--- src/rtl/pipe_hazard_ctrl_pkg.sv ---
// Shared definitions for the pipeline hazard/control unit:
// register index width, PC width, scoreboard counter width and FSM state encodings.
package pipe_hazard_ctrl_pkg;

    localparam int REG_IDX  = 5;
    localparam int ADDR_LEN = 32;
    localparam int SB_CNT_W = 3;

    typedef enum logic [1:0] {
        HZ_DRAIN  = 2'd0,
        HZ_RUN    = 2'd1,
        HZ_FREEZE = 2'd2
    } hz_state_e;

endpackage

--- src/rtl/pipe_hazard_ctrl_scoreboard.sv ---
// hazard_scoreboard: one down-counter per architectural register holding the
// number of cycles a consumer must still wait for an in-flight load result.
// x0 is never tracked. An issue write to a register overrides its decrement.
module hazard_scoreboard
    import pipe_hazard_ctrl_pkg::*;
#(
    parameter int REG_W = REG_IDX
) (
    input  logic                clk,
    input  logic                rst,
    input  logic                dec_en,
    input  logic                wr_en,
    input  logic [REG_W-1:0]    wr_idx,
    input  logic [SB_CNT_W-1:0] wr_val,
    input  logic [REG_W-1:0]    rd_a_idx,
    input  logic [REG_W-1:0]    rd_b_idx,
    output logic                busy_a,
    output logic                busy_b
);

    localparam int NREG = 2 ** REG_W;

    logic [SB_CNT_W-1:0] cnt_q [NREG];
    logic [SB_CNT_W-1:0] cnt_d [NREG];

    // Next counter values: decrement nonzero entries, newest issue write wins.
    always_comb begin
        for (int r = 0; r < NREG; r++) begin
            cnt_d[r] = cnt_q[r];
            if (dec_en && (cnt_q[r] != '0)) begin
                cnt_d[r] = cnt_q[r] - 1'b1;
            end
            if (wr_en && (wr_idx == REG_W'(r))) begin
                cnt_d[r] = wr_val;
            end
        end
        cnt_d[0] = '0;
    end

    // Counter array registers, cleared by reset.
    always_ff @(posedge clk) begin
        if (rst) begin
            for (int r = 0; r < NREG; r++) begin
                cnt_q[r] <= '0;
            end
        end else begin
            for (int r = 0; r < NREG; r++) begin
                cnt_q[r] <= cnt_d[r];
            end
        end
    end

    // Read ports: a register is busy while its counter is nonzero (x0 never).
    always_comb begin
        busy_a = (rd_a_idx != '0) && (cnt_q[rd_a_idx] != '0);
        busy_b = (rd_b_idx != '0) && (cnt_q[rd_b_idx] != '0);
    end

endmodule

--- src/rtl/pipe_hazard_ctrl.sv ---
// pipe_hazard_ctrl: hold/flush/redirect control for the 5-stage RV32 pipe.
// Optional performance counters are built when HAZARD_PERF_EN is defined.
//
// state     | meaning
// ----------+-------------------------------------------------------------
// HZ_DRAIN  | after reset: bubbles into IF/ID and ID/EX, PC held
// HZ_RUN    | normal flow; ex_jmp > load-use stall > id_jmp
// HZ_FREEZE | memory wait: every stage held, scoreboard frozen
//
// RUN/FREEZE follow mem_busy combinationally: a cycle with mem_busy=1 behaves
// as FREEZE, and the first cycle with mem_busy=0 already behaves as RUN.
module pipe_hazard_ctrl
    import pipe_hazard_ctrl_pkg::*;
#(
    parameter int REG_W     = REG_IDX,
    parameter int ADDR_W    = ADDR_LEN,
    parameter int LOAD_LAT  = 1,
    parameter int DRAIN_CYC = 4
) (
    input  logic              clk,
    input  logic              rst,
    input  logic              id_valid,
    input  logic [REG_W-1:0]  id_rs1_idx,
    input  logic              id_rs1_use,
    input  logic [REG_W-1:0]  id_rs2_idx,
    input  logic              id_rs2_use,
    input  logic [REG_W-1:0]  id_rd_idx,
    input  logic              id_rd_we,
    input  logic              id_is_load,
    input  logic              id_jmp,
    input  logic [ADDR_W-1:0] id_jmp_addr,
    input  logic              ex_jmp,
    input  logic [ADDR_W-1:0] ex_jmp_addr,
    input  logic              mem_busy,
`ifdef HAZARD_PERF_EN
    output logic [31:0]       perf_stall_cnt,
    output logic [31:0]       perf_flush_cnt,
    output logic [31:0]       perf_freeze_cnt,
`endif
    output logic              if_hold,
    output logic              ifid_hold,
    output logic              ifid_flush,
    output logic              idex_hold,
    output logic              idex_flush,
    output logic              exmem_hold,
    output logic              memwb_hold,
    output logic              redirect,
    output logic [ADDR_W-1:0] redirect_addr
);

    localparam logic [3:0]          DRAIN_LAST = 4'(DRAIN_CYC - 1);
    localparam logic [SB_CNT_W-1:0] LOAD_VAL   = SB_CNT_W'(LOAD_LAT);

    hz_state_e  state_q, state_d;
    logic [3:0] drain_cnt_q, drain_cnt_d;

    logic in_drain, run, freeze;
    logic busy_a, busy_b;
    logic stall, issue, sb_wr;

    // Operating mode for this cycle.
    always_comb begin
        in_drain = (state_q == HZ_DRAIN);
        run      = !in_drain && !mem_busy;
        freeze   = !in_drain && mem_busy;
        stall    = run && id_valid &&
                   ((id_rs1_use && busy_a) || (id_rs2_use && busy_b));
        issue    = run && id_valid && !stall && !ex_jmp;
        sb_wr    = issue && id_rd_we;
    end

    hazard_scoreboard #(
        .REG_W (REG_W)
    ) u_scoreboard (
        .clk      (clk),
        .rst      (rst),
        .dec_en   (run),
        .wr_en    (sb_wr),
        .wr_idx   (id_rd_idx),
        .wr_val   (id_is_load ? LOAD_VAL : '0),
        .rd_a_idx (id_rs1_idx),
        .rd_b_idx (id_rs2_idx),
        .busy_a   (busy_a),
        .busy_b   (busy_b)
    );

    // Next state and drain timer.
    always_comb begin
        state_d     = state_q;
        drain_cnt_d = drain_cnt_q;
        case (state_q)
            HZ_DRAIN: begin
                if (drain_cnt_q == DRAIN_LAST) begin
                    state_d = HZ_RUN;
                end else begin
                    drain_cnt_d = drain_cnt_q + 4'd1;
                end
            end
            HZ_RUN, HZ_FREEZE: begin
                state_d = mem_busy ? HZ_FREEZE : HZ_RUN;
            end
            default: begin
                state_d     = HZ_DRAIN;
                drain_cnt_d = '0;
            end
        endcase
    end

    // FSM state and drain counter registers.
    always_ff @(posedge clk) begin
        if (rst) begin
            state_q     <= HZ_DRAIN;
            drain_cnt_q <= '0;
        end else begin
            state_q     <= state_d;
            drain_cnt_q <= drain_cnt_d;
        end
    end

    // Stage controls: drain bubbles, freeze holds, or RUN priority chain.
    always_comb begin
        if_hold       = 1'b0;
        ifid_hold     = 1'b0;
        ifid_flush    = 1'b0;
        idex_hold     = 1'b0;
        idex_flush    = 1'b0;
        exmem_hold    = 1'b0;
        memwb_hold    = 1'b0;
        redirect      = 1'b0;
        redirect_addr = '0;
        if (in_drain) begin
            if_hold    = 1'b1;
            ifid_flush = 1'b1;
            idex_flush = 1'b1;
        end else if (freeze) begin
            if_hold    = 1'b1;
            ifid_hold  = 1'b1;
            idex_hold  = 1'b1;
            exmem_hold = 1'b1;
            memwb_hold = 1'b1;
        end else if (ex_jmp) begin
            redirect      = 1'b1;
            redirect_addr = ex_jmp_addr;
            ifid_flush    = 1'b1;
            idex_flush    = 1'b1;
        end else if (stall) begin
            if_hold    = 1'b1;
            ifid_hold  = 1'b1;
            idex_flush = 1'b1;
        end else if (id_jmp) begin
            redirect      = 1'b1;
            redirect_addr = id_jmp_addr;
            ifid_flush    = 1'b1;
        end
    end

`ifdef HAZARD_PERF_EN
    logic [31:0] perf_stall_q,  perf_stall_d;
    logic [31:0] perf_flush_q,  perf_flush_d;
    logic [31:0] perf_freeze_q, perf_freeze_d;

    // Saturating event counters.
    always_comb begin
        perf_stall_d  = perf_stall_q;
        perf_flush_d  = perf_flush_q;
        perf_freeze_d = perf_freeze_q;
        if (stall && (perf_stall_q != '1)) begin
            perf_stall_d = perf_stall_q + 32'd1;
        end
        if (redirect && (perf_flush_q != '1)) begin
            perf_flush_d = perf_flush_q + 32'd1;
        end
        if (freeze && (perf_freeze_q != '1)) begin
            perf_freeze_d = perf_freeze_q + 32'd1;
        end
    end

    // Performance counter registers.
    always_ff @(posedge clk) begin
        if (rst) begin
            perf_stall_q  <= '0;
            perf_flush_q  <= '0;
            perf_freeze_q <= '0;
        end else begin
            perf_stall_q  <= perf_stall_d;
            perf_flush_q  <= perf_flush_d;
            perf_freeze_q <= perf_freeze_d;
        end
    end

    assign perf_stall_cnt  = perf_stall_q;
    assign perf_flush_cnt  = perf_flush_q;
    assign perf_freeze_cnt = perf_freeze_q;
`endif

endmodule
--- config.mk ---
export PLATFORM = ihp-sg13g2
export DESIGN_NAME = pipe_hazard_ctrl
export DESIGN_NICKNAME = d
export VERILOG_FILES = /design/src/rtl/pipe_hazard_ctrl_pkg.sv /design/src/rtl/pipe_hazard_ctrl_scoreboard.sv /design/src/rtl/pipe_hazard_ctrl.sv
export SDC_FILE = /design/constraint.sdc
export NUM_CORES = 1
export LEC_CHECK = 0
export BUFFER_PORTS_ARGS = -buffer_cell sg13g2_buf_2
export CORE_AREA = 20 20 246 137
export DETAILED_ROUTE_END_ITERATION = 10
export DIE_AREA = 0 0 266 157
export PLACE_DENSITY_LB_ADDON = 0.05
export SYNTH_ARGS = -nofsm -noshare
export SYNTH_HDL_FRONTEND = slang
export SYNTH_SLANG_ARGS = --single-unit
--- constraint.sdc ---
create_clock -name clk -period 4.5 [get_ports clk]
set_input_delay 0.225 -clock clk [delete_from_list [all_inputs] [get_ports clk]]
set_output_delay 0.225 -clock clk [all_outputs]
set_load 0.02 [all_outputs]
==> reports/qor.yml, run 1 <==
route:
  final_antenna_net_count: 0
  drt_iter0_markers: 226
  totalWireLength_microns: 27420
  drc: 0
  num_vias: 6397
  drt-pass1-iter-count: 4
  via_per_inst: 5.847
  wl_per_cell_microns: 25.06
power:
  leakage_nw: 752.7
  switchingPower_mw: 0.4235
  p_per_area_mw_per_mm2: 153.8
  comb_power_share: 0.094
  p_clk_frac: 0.367
  swShare: 0.1893
  vdd_drop_max_v: 0.003988
  seqPwrFrac: 0.538
  p_int_mw: 1.813
synthesis:
  synth_cell_types: 34
  ys_seq_area_frac: 0.3998
  ys_warn_count: 1
  syn_area_sq_mm: 0.01213
  synth_compound_area_frac: 0.1397
  syn_area_per_cell_sq_um: 14.49
  synth_common_cells: "nor3_1, dfrbpq_1, inv_1"
  yosysTopAreaCell: "dfrbpq_1"
  syn-instance-count: 837
  yosysTopAreaCellShare: 0.3998
  synthSimpleGateAreaFrac: 0.2936
  ys_ff_latch: 99
  synth_comb_area_leader: "simple AND/OR/NAND/NOR gates"
  synth_xor_area_frac: 0.001197
  ys.flop_type: "dfrbpq_1"
  synth.area.top_cells: "dfrbpq_1, nor3_1, a21oi_1, o21ai_1, nor3_2"
  synth.area.mux_share: 0.06820
  synth.most_common_cell: "nor3_1"
place:
  gp_congestion: 0.4668
  dp_cells: 1064
  hpwlAfterDp_microns: 22010
  place_area_sq_mm: 0.01373
  port_buffers: 128
sta:
  relSlewSlack: 0.6017
  finalCritPeriodShare: 0.6377
  fin_crit_ns: 2.870
  max_freq_mhz: 348.5
  hold_viol: 0
  rsz0062_at_grt: "false"
  worst_pin_slew_ns: 0.9987
  finalSetupViolations: 0
  hold_slack_ns: 0.1460
  slew_violations: 0
  tns_ns: 0
  fin_skew_ns: 0.009755
  drv_fanout: 1
floorplan:
  ios: 129
  fp-row-count: 30
  design.core.area_sq_mm: 0.02558
  start_util: 0.4742
  taps: 0
  die_y_microns: 157
  die_area_sq_mm: 0.04176
  fp.dieW_microns: 266
grt:
  grt_pass1_vias: 6552
  grt-ovfl-total: 0
  grt_pass1_wl_microns: 42030
  grt_antenna_before_repair: 0
  gr-usage-all-layers: 0.08663
  grt_max_degree: 17
final_layout:
  syn2layout_area_growth_pct: 19.92
  n_antenna_cell: 0
  fin_area_sq_mm: 0.01455
  nets: 1172
  fillers: 1456
  fin_util: 0.5687
  drive_above_1_share: 0.1746
  instances_no_fill: 1094
setup_path:
  reg2reg_from: "state_q[0]$_SDFFE_PP0P_"
  cp.arrival_ns: 2.64
  r2r_cells: 11
  crit_type: "flop to primary output"
  r2r-end: "u_scoreboard.cnt_q[6][0]$_SDFFE_PP0P_"
  r2r_slack_ns: 1.99
  path_max_fanout: 8
  required_ns: 4.28
  endpoint_kind: "primary output"
  start_kind: "flop"
hold_path:
  hold_class: "input port to flop"
  min_from: "mem_busy"
  whs_path_depth: 3
  hold_path_end: "state_q[1]$_SDFFE_PP0P_"
clock_network:
  clk_latency_ns: 0.30
  clk_pin_slew_worst_paths_ns: 0.03
  cts_buffers: 17
  cts_root_buf: "buf_8"
  ctsResizeCount: 0
  htree_levels: 4
  clock-sinks: 99
  post-cts-setup-buffer-count: 0
  cts_buffer_depth: 2
  cts-hold-fix-buffers: 0
  cts_tree: "done"
job:
  cap_violations: 0
outcome:
  violations: "max-fanout violations"
  run_status: "complete, but fails checks"
[cells by family after synthesis]
| family | Yosys count |
|---|---|
| DFF | 99 |
| buffers and inverters | 146 |
| AOI/OAI and AO/OA | 180 |
| other | 1 |
| xor gates and xnor gates | 1 |
| and+or+nand+nor | 371 |
| muxes | 39 |
[power groups by stage]
stage / Sequential (mW) / Clock [mW] / Combinational, mW
2_1_floorplan: 1.21 / 0 / 0.139
3_3_place_gp: 1.22 / 0 / 0.208
3_5_place_dp: 1.22 / 0 / 0.208
4_1_cts: 1.20 / 0.838 / 0.208
5_1_grt: 1.20 / 0.869 / 0.234
6_report: 1.20 / 0.822 / 0.211
[placed cells by master (no fill, tap or decap), types with 2 or more instances in the layout]
master and n:
a21o_1 3, a21oi_1 87, a221oi_1 7, a22oi_1 7, and2_1 4, and3_1 2, buf_1 53, buf_16 16
buf_2 128, dfrbpq_1 99, inv_1 105, inv_2 2, mux2_1 33, mux4_1 6, nand2_1 44, nand2b_1 27
nand3_1 10, nand4_1 7, nor2_1 73, nor2_2 3, nor2b_1 8, nor3_1 121, nor3_2 38, nor4_1 21
nor4_2 3, o21ai_1 76, or2_1 3, or3_1 4, or4_1 2, tiehi 99
[through the flow]
stage	worst slack [ns]	power, mW
finish	1.630	2.237
detailed placement	1.718	1.423
floorplan	2.708	1.352
global route	1.260	2.307
CTS	1.562	2.250
global placement	1.857	1.424
[worst max-delay path, stage by stage, from the launching register on]
cell,delay (ns)
dfrbpq_1,0.23
nor2_2,0.10
nor2_2,0.17
buf_1,0.23
and3_1,0.17
o21ai_1,0.05
o21ai_1,0.35
or4_1,0.26
buf_1,0.19
buf_1,0.19
buf_1,0.20
o21ai_1,0.10
buf_2,0.11
[layout make-up]
| cell class | count | area (sq um) | share of cell area |
|---|---|---|---|
| clock buffer | 17 | 749.3 | 0.05151 |
| inverter | 94 | 515.3 | 0.03542 |
| multi-input combinational | 591 | 6098 | 0.4192 |
| tie | 99 | 718.5 | 0.04939 |
| clock inverter | 13 | 70.76 | 0.004864 |
| timing repair buffer | 181 | 1546 | 0.1063 |
| sequential | 99 | 4850 | 0.3334 |
[state kept, by name (all words and copies together), names as in the netlist]
register / flops
state_q: 2
u_scoreboard.cnt_q: 93
drain_cnt_q: 4
[how the worst max path moves through the flow]
stage,slack (ns),start,cells after the start,endpoint
6_report,1.63,state_q[0]$_SDFFE_PP0P_,12,redirect_addr[4]
5_1_grt,1.26,state_q[0]$_SDFFE_PP0P_,12,redirect_addr[4]
4_1_cts,1.56,state_q[0]$_SDFFE_PP0P_,12,redirect_addr[4]
3_5_place_dp,1.72,id_rs1_idx[1],14,redirect_addr[4]
3_3_place_gp,1.86,id_rs1_idx[1],14,redirect_addr[18]
2_1_floorplan,2.71,id_rs2_idx[2],12,redirect_addr[10]
[routing by layer]
metal	routed length [microns]	vias up	share of wire	global-route usage
Metal4	365	2	0.013	0.0004262
Metal5	36	-	0.0013	0.0004166
Metal1	-	3386	-	-
Metal2	13920	2917	0.51	0.1903
Metal3	13100	92	0.48	0.1583
Note: power is estimated with default switching activity, not from simulation.
==> run 2: changes to the inputs <==
Clock period 4.5 ns to 2.4 ns, I/O delays scaled along.
==> run 2 against run 1 <==
  * The run still ends with max-fanout violations unresolved
  * Routed wire length rose by 2.8%
  * Non-clock buffer count rose by 30
  * Worst hold slack got worse by 0.091 ns
  * Cell area rose by 2.3%
  * Largest power group unchanged
==> reports/qor.yml, run 2 (synthesized netlist as in run 1, its figures left out) <==
final_layout:
  instances_no_fill: 1124  # was 1094
  n_antenna_cell: 0  # unchanged
  largestRegisters: "u_scoreboard.cnt_q x93, drain_cnt_q x4, state_q x2"  # unchanged
  nets: 1202  # was 1172
  largest_register: "u_scoreboard.cnt_q"  # unchanged
  multi_input_area_sq_mm: 0.006147  # was 0.006098 sq mm
  final_cell_mix: "buf_2, nor3_1, inv_1"  # unchanged
  fin_util: 0.5815  # was 0.5687
  drive_above_1_share: 0.1877  # was 0.1746
  syn2layout_area_growth_pct: 22.63  # was 19.92%
  largest_register_ffs: 93  # unchanged
  fillers: 1452  # was 1456
  fin_area_sq_mm: 0.01488  # was 0.01455 sq mm
  final_common_cell: "buf_2"  # unchanged
  regArea_sq_mm: 0.004857  # was 0.004850 sq mm
sta:
  worst_pin_slew_ns: 0.4989  # was 0.9987 ns
  finalSetupViolations: 0  # unchanged
  hold_viol: 0  # unchanged
  fin_ws_ns: 0.09869  # was 1.630 ns
  slew_violations: 0  # unchanged
  fin_skew_ns: 0.004277  # was 0.009755 ns
  relSlewSlack: 0.8010  # was 0.6017
  fin_crit_ns: 2.301
  drv_fanout: 1  # unchanged
  finalCritPeriodShare: 0.9589
  max_freq_mhz: 434.5
place:
  place_area_sq_mm: 0.01388  # was 0.01373 sq mm
  hpwlAfterDp_microns: 22580  # was 22010 microns
  post-place-ws_ns: 0.2843  # was 1.718 ns
  dp_cells: 1082  # was 1064
  gp_congestion: 0.4665  # was 0.4668
  port_buffers: 128  # unchanged
route:
  wl_per_cell_microns: 25.09  # was 25.06 microns
  drc: 0  # unchanged
  drt_iter0_markers: 293  # was 226
  via_per_inst: 5.744  # was 5.847
  final_antenna_net_count: 0  # unchanged
  drt-pass1-iter-count: 4  # unchanged
  totalWireLength_microns: 28200  # was 27420 microns
  num_vias: 6456  # was 6397
grt:
  grt_pass1_vias: 6564  # was 6552
  gr-usage-all-layers: 0.08824  # was 0.08663
  grt_max_degree: 17  # unchanged
  grt_antenna_before_repair: 0  # unchanged
  grt-ovfl-total: 0  # unchanged
  grt_pass1_wl_microns: 42580  # was 42030 microns
clock_network:
  cts_buffer_depth: 2  # unchanged
  htree_levels: 4  # unchanged
  cts_buffers: 17  # unchanged
  cts_root_buf: "buf_8"  # unchanged
  clk_pin_slew_worst_paths_ns: 0.03  # about the same
  cts_tree: "done"  # unchanged
  clk_latency_ns: 0.30  # about the same
  clock-sinks: 99  # unchanged
floorplan:
  ios: 129  # unchanged
  design.core.area_sq_mm: 0.02558  # unchanged
  die_y_microns: 157  # unchanged
  taps: 0  # unchanged
  fp-row-count: 30  # unchanged
  die_area_sq_mm: 0.04176  # unchanged
  fp.dieW_microns: 266  # unchanged
  start_util: 0.4742  # unchanged
setup_path:
  path_max_fanout: 7  # was 8
  crit_top_cell: "o21ai_1"  # was buf_1
  crit_buf_inv: 3  # was 5
  crit_slowest_cell: "or4_2"  # was o21ai_1
  start_kind: "flop"  # unchanged
  cpLargestDelayFamily: "simple AND/OR/NAND/NOR gates"  # was buffers and inverters
  required_ns: 2.28  # was 4.28 ns
  crit_type: "flop to primary output"  # unchanged
  slowest_delay_ns: 0.31  # was 0.35 ns
  reg2reg_from: "state_q[0]$_SDFFE_PP0P_"  # unchanged
  r2r_slack_ns: 0.34  # was 1.99 ns
  crit_path_cell_trace: "nor3_1, mux4_1, mux2_1, nor2_1, o21ai_1, o21ai_1, buf_8, or4_2, buf_1, o21ai_1, buf_2"  # was nor2_2, nor2_2, buf_1, and3_1, o21ai_1, o21ai_1, or4_1, buf_1, buf_1, buf_1, o21ai_1, buf_2
  cp.arrival_ns: 2.18  # was 2.64 ns
  endpoint_kind: "primary output"  # unchanged
  worstSetupStartpoint: "u_scoreboard.cnt_q[24][0]$_SDFFE_PP0P_"  # was state_q[0]$_SDFFE_PP0P_
power:
  p_per_area_mw_per_mm2: 283.6  # was 153.8 mW/mm^2
  leakage_nw: 733.5  # was 752.7 nW
  vdd_drop_max_v: 0.003902  # was 0.003988 V
hold_path:
  min_from: "mem_busy"  # unchanged
  hold_class: "input port to flop"  # unchanged
outcome:
  violations: "max-fanout violations"  # unchanged
  run_status: "complete, but fails checks"  # unchanged
job:
  cap_violations: 0  # unchanged
[run 2: path summary, 6_finish.rpt]
| check | to | cells past startpoint |
|---|---|---|
| setup / recovery | redirect_addr[19] | 11 |
| hold / removal | state_q[1]$_SDFFE_PP0P_ | 3 |
| setup reg to reg | u_scoreboard.cnt_q[9][0]$_SDFFE_PP0P_ | 7 |
| hold reg to reg | u_scoreboard.cnt_q[26][2]$_SDFFE_PP0P_ | 2 |
[run 2: metrics by stage]
step                setup TNS, ns  hold WS, ns  total power, mW
finish                          0      0.05497            4.219
global route             -0.04788      0.06096            4.341
CTS                             0      0.02695            4.241
detailed placement              0       0.2850            2.680
global placement                0       0.2849            2.680
floorplan                       0       0.2321            2.536
[run 2: layout make-up]
cell class              instances  area share
repair buffers                211      0.1222
multi-input cells             591      0.4132
flip-flops and latches         99      0.3265
inverters                      94     0.03464
clock inverters                13    0.004757
clock buffers                  17     0.05037
tie cells                      99     0.04830
[run 2: routing by layer]
layer   wire length, microns  track usage  vias up
Metal1                     -            -     3440
Metal2                 14180       0.1944     2930
Metal3                 13470       0.1615       84
Metal4                   547            0        2
Metal5                     5            0        -
[run 2: worst reg2reg max path, delay by kind of cell (launching register included)]
kind,cells,stage delay (ns)
multiplexers,1,0.21
buffers and inverters,2,0.43
AND/OR/NAND/NOR,4,1.08
flip-flops,1,0.23
[run 2: power breakdown]
part / total, mW / switching [mW] / internal (mW)
Clock: 1.55 / 0.537 / 1.01
Combinational: 0.408 / 0.264 / 0.145
Sequential: 2.26 / 0.00845 / 2.25
Total: 4.22 / 0.809 / 3.41
[run 2: what timing repair did]
action | 4_1_cts | 5_1_grt
endpoints found under the setup margin | 1 | 35
resized for setup | 0 | 14
cloned | 0 | 0
pin swaps | 1 | 14
hold buffers | 1 | 0
setup buffers | 0 | 12
hold endpoints to repair | 2 | 0
==> run 3: changes to the inputs <==
Settings changed: CTS_BUF_LIST set to sg13g2_buf_2, TNS_END_PERCENT set to 5.
==> run 3 against run 2 <==
  * The run still ends with max-fanout violations unresolved
  * Combinational power about the same
  * Die area unchanged
  * Count of clock-buffer cells in the layout unchanged
  * Highest routed layer unchanged
  * Worst hold slack better by 0.065 ns
  * Clock skew up 0.017 ns
==> reports/qor.yml, run 3 (synthesized netlist as in run 1, its figures left out) <==
sta:
  fin_ws_ns: 0.02987  # was 0.09869 ns
  finalCritPeriodShare: 0.9876  # was 0.9589
  drv_fanout: 1  # unchanged
  worst_pin_slew_ns: 0.4800  # was 0.4989 ns
  rsz0062_at_grt: "true"
  hold_slack_ns: 0.1204  # was 0.05497 ns
  max_freq_mhz: 421.9  # was 434.5 MHz
  relSlewSlack: 0.8086  # was 0.8010
  finalSetupViolations: 0  # unchanged
  fin_skew_ns: 0.02163  # was 0.004277 ns
  tns_ns: 0  # unchanged
  slew_violations: 0  # unchanged
  hold_viol: 0  # unchanged
  fin_crit_ns: 2.370  # was 2.301 ns
final_layout:
  nets: 1208  # was 1202
  multi_input_area_sq_mm: 0.006171  # was 0.006147 sq mm
  drive_above_1_share: 0.1938  # was 0.1877
  largest_register: "u_scoreboard.cnt_q"  # unchanged
  largestRegisters: "u_scoreboard.cnt_q x93, drain_cnt_q x4, state_q x2"  # unchanged
  fin_util: 0.5621  # was 0.5815
  syn2layout_area_growth_pct: 18.55  # was 22.63%
  largest_register_ffs: 93  # unchanged
  regArea_sq_mm: 0.004864  # was 0.004857 sq mm
  final_cell_mix: "buf_2, nor3_1, inv_1"  # unchanged
  n_antenna_cell: 0  # unchanged
  final_common_cell: "buf_2"  # unchanged
  fillers: 1497  # was 1452
hold_path:
  hold_class: "input port to flop"  # unchanged
place:
  hpwlAfterDp_microns: 22580  # unchanged
  post-place-ws_ns: 0.2843  # unchanged
  gp_congestion: 0.4665  # unchanged
  port_buffers: 128  # unchanged
floorplan:
  start_util: 0.4742  # unchanged
  taps: 0  # unchanged
  ios: 129  # unchanged
  fp.dieW_microns: 266  # unchanged
  design.core.area_sq_mm: 0.02558  # unchanged
  die_area_sq_mm: 0.04176  # unchanged
  die_y_microns: 157  # unchanged
  fp-row-count: 30  # unchanged
grt:
  grt_busiest_layer: "Metal2"  # unchanged
  grt_max_degree: 17  # unchanged
  gr-usage-all-layers: 0.08791  # was 0.08824
  grtUsagemetal2: 0.1950  # was 0.1944
  grt_pass1_wl_microns: 42480  # was 42580 microns
  use_metal3: 0.1600  # was 0.1615
  grt_use_metal4: 0  # unchanged
  grt_pass1_vias: 6550  # was 6564
  grt_antenna_before_repair: 0  # unchanged
  grt-ovfl-total: 0  # unchanged
power:
  p_per_area_mw_per_mm2: 221.8  # was 283.6 mW/mm^2
  leakage_nw: 746.2  # was 733.5 nW
  finalPower_mw: 3.189  # was 4.219 mW
  vdd_drop_max_v: 0.004704  # was 0.003902 V
clock_network:
  cts_tree: "done"  # unchanged
  clk_latency_ns: 0.36  # was 0.30 ns
  clk_pin_slew_worst_paths_ns: 0.09  # was 0.03 ns
  cts_root_buf: "buf_2"  # was buf_8
  cts_buffers: 17  # unchanged
  cts_buffer_depth: 2  # unchanged
  htree_levels: 4  # unchanged
  clock-sinks: 99  # unchanged
outcome:
  violations: "max-fanout violations"  # unchanged
  run_status: "complete, but fails checks"  # unchanged
route:
  final_antenna_net_count: 0  # unchanged
  drt-pass1-iter-count: 5  # was 4
  num_vias: 6487  # was 6456
  drc: 0  # unchanged
  wl_per_cell_microns: 24.95  # was 25.09 microns
  totalWireLength_microns: 28200  # about the same
  drt_iter0_markers: 224  # was 293
  via_per_inst: 5.741  # was 5.744
setup_path:
  cp.arrival_ns: 2.25  # was 2.18 ns
  start_kind: "flop"  # unchanged
  crit_type: "flop to primary output"  # unchanged
  path_max_fanout: 7  # unchanged
  required_ns: 2.28  # about the same
  endpoint_kind: "primary output"  # unchanged
job:
  cap_violations: 0  # unchanged
run 3: layout make-up:
type / instances / area share
tie cells: 99 / 0.04996
multi-input cells: 591 / 0.4291
flip-flops and latches: 99 / 0.3383
clock buffers: 17 / 0.01072
clock inverters: 13 / 0.004921
repair buffers: 217 / 0.1312
inverters: 94 / 0.03583
run 3: what timing repair did:
action | CTS | global route
endpoints found under the setup margin | 15 | 37
hold buffers | 2 | 0
endpoints found under the hold margin | 3 | 0
cloned | 0 | 0
setup buffers | 1 | 15
pin swaps | 1 | 17
gates resized for setup | 2 | 23
run 3: final timing paths:
check | startpoint | to | slack [ns] | cells past startpoint
worst max register to register | state_q[0]$_SDFFE_PP0P_ | u_scoreboard.cnt_q[27][0]$_SDFFE_PP0P_ | 0.32 | 7
worst max-delay path | u_scoreboard.cnt_q[27][1]$_SDFFE_PP0P_ | redirect_addr[15] | 0.03 | 11
worst min register to register | u_scoreboard.cnt_q[26][2]$_SDFFE_PP0P_ | u_scoreboard.cnt_q[26][2]$_SDFFE_PP0P_ | 0.30 | 2
worst min-delay path | id_is_load | u_scoreboard.cnt_q[22][0]$_SDFFE_PP0P_ | 0.12 | 3
run 3: power by group:
part	switching [mW]	internal, mW
combinational	0.265	0.147
clock	0.399	0.156
sequential	0.00839	2.21
total	0.672	2.52
run 3: stage by stage:
stage                     cell area [sq um]  instances
after floorplan                       12840        935
after global placement                13870       1081
after detailed placement              13880       1082
after CTS                             14150       1115
after global routing                  14380       1130
final                                 14380       1130
run 3: layer usage:
layer   up-vias  routed length (microns)  part of all wire
Metal5        -                       35            0.0012
Metal4        4                      568             0.020
Metal3      104                    13450              0.48
Metal2     2931                    14140              0.50
Metal1     3448                        -                 -
run 3: critical path: stages (launching register included):
cell and delay [ns]:
dfrbpq_1 0.23, nor3_2 0.23, mux4_1 0.24, nand2_1 0.06
a221oi_1 0.13, or4_1 0.12, o21ai_1 0.13, or4_2 0.36
buf_8 0.11, buf_8 0.07, o21ai_1 0.10, buf_2 0.12
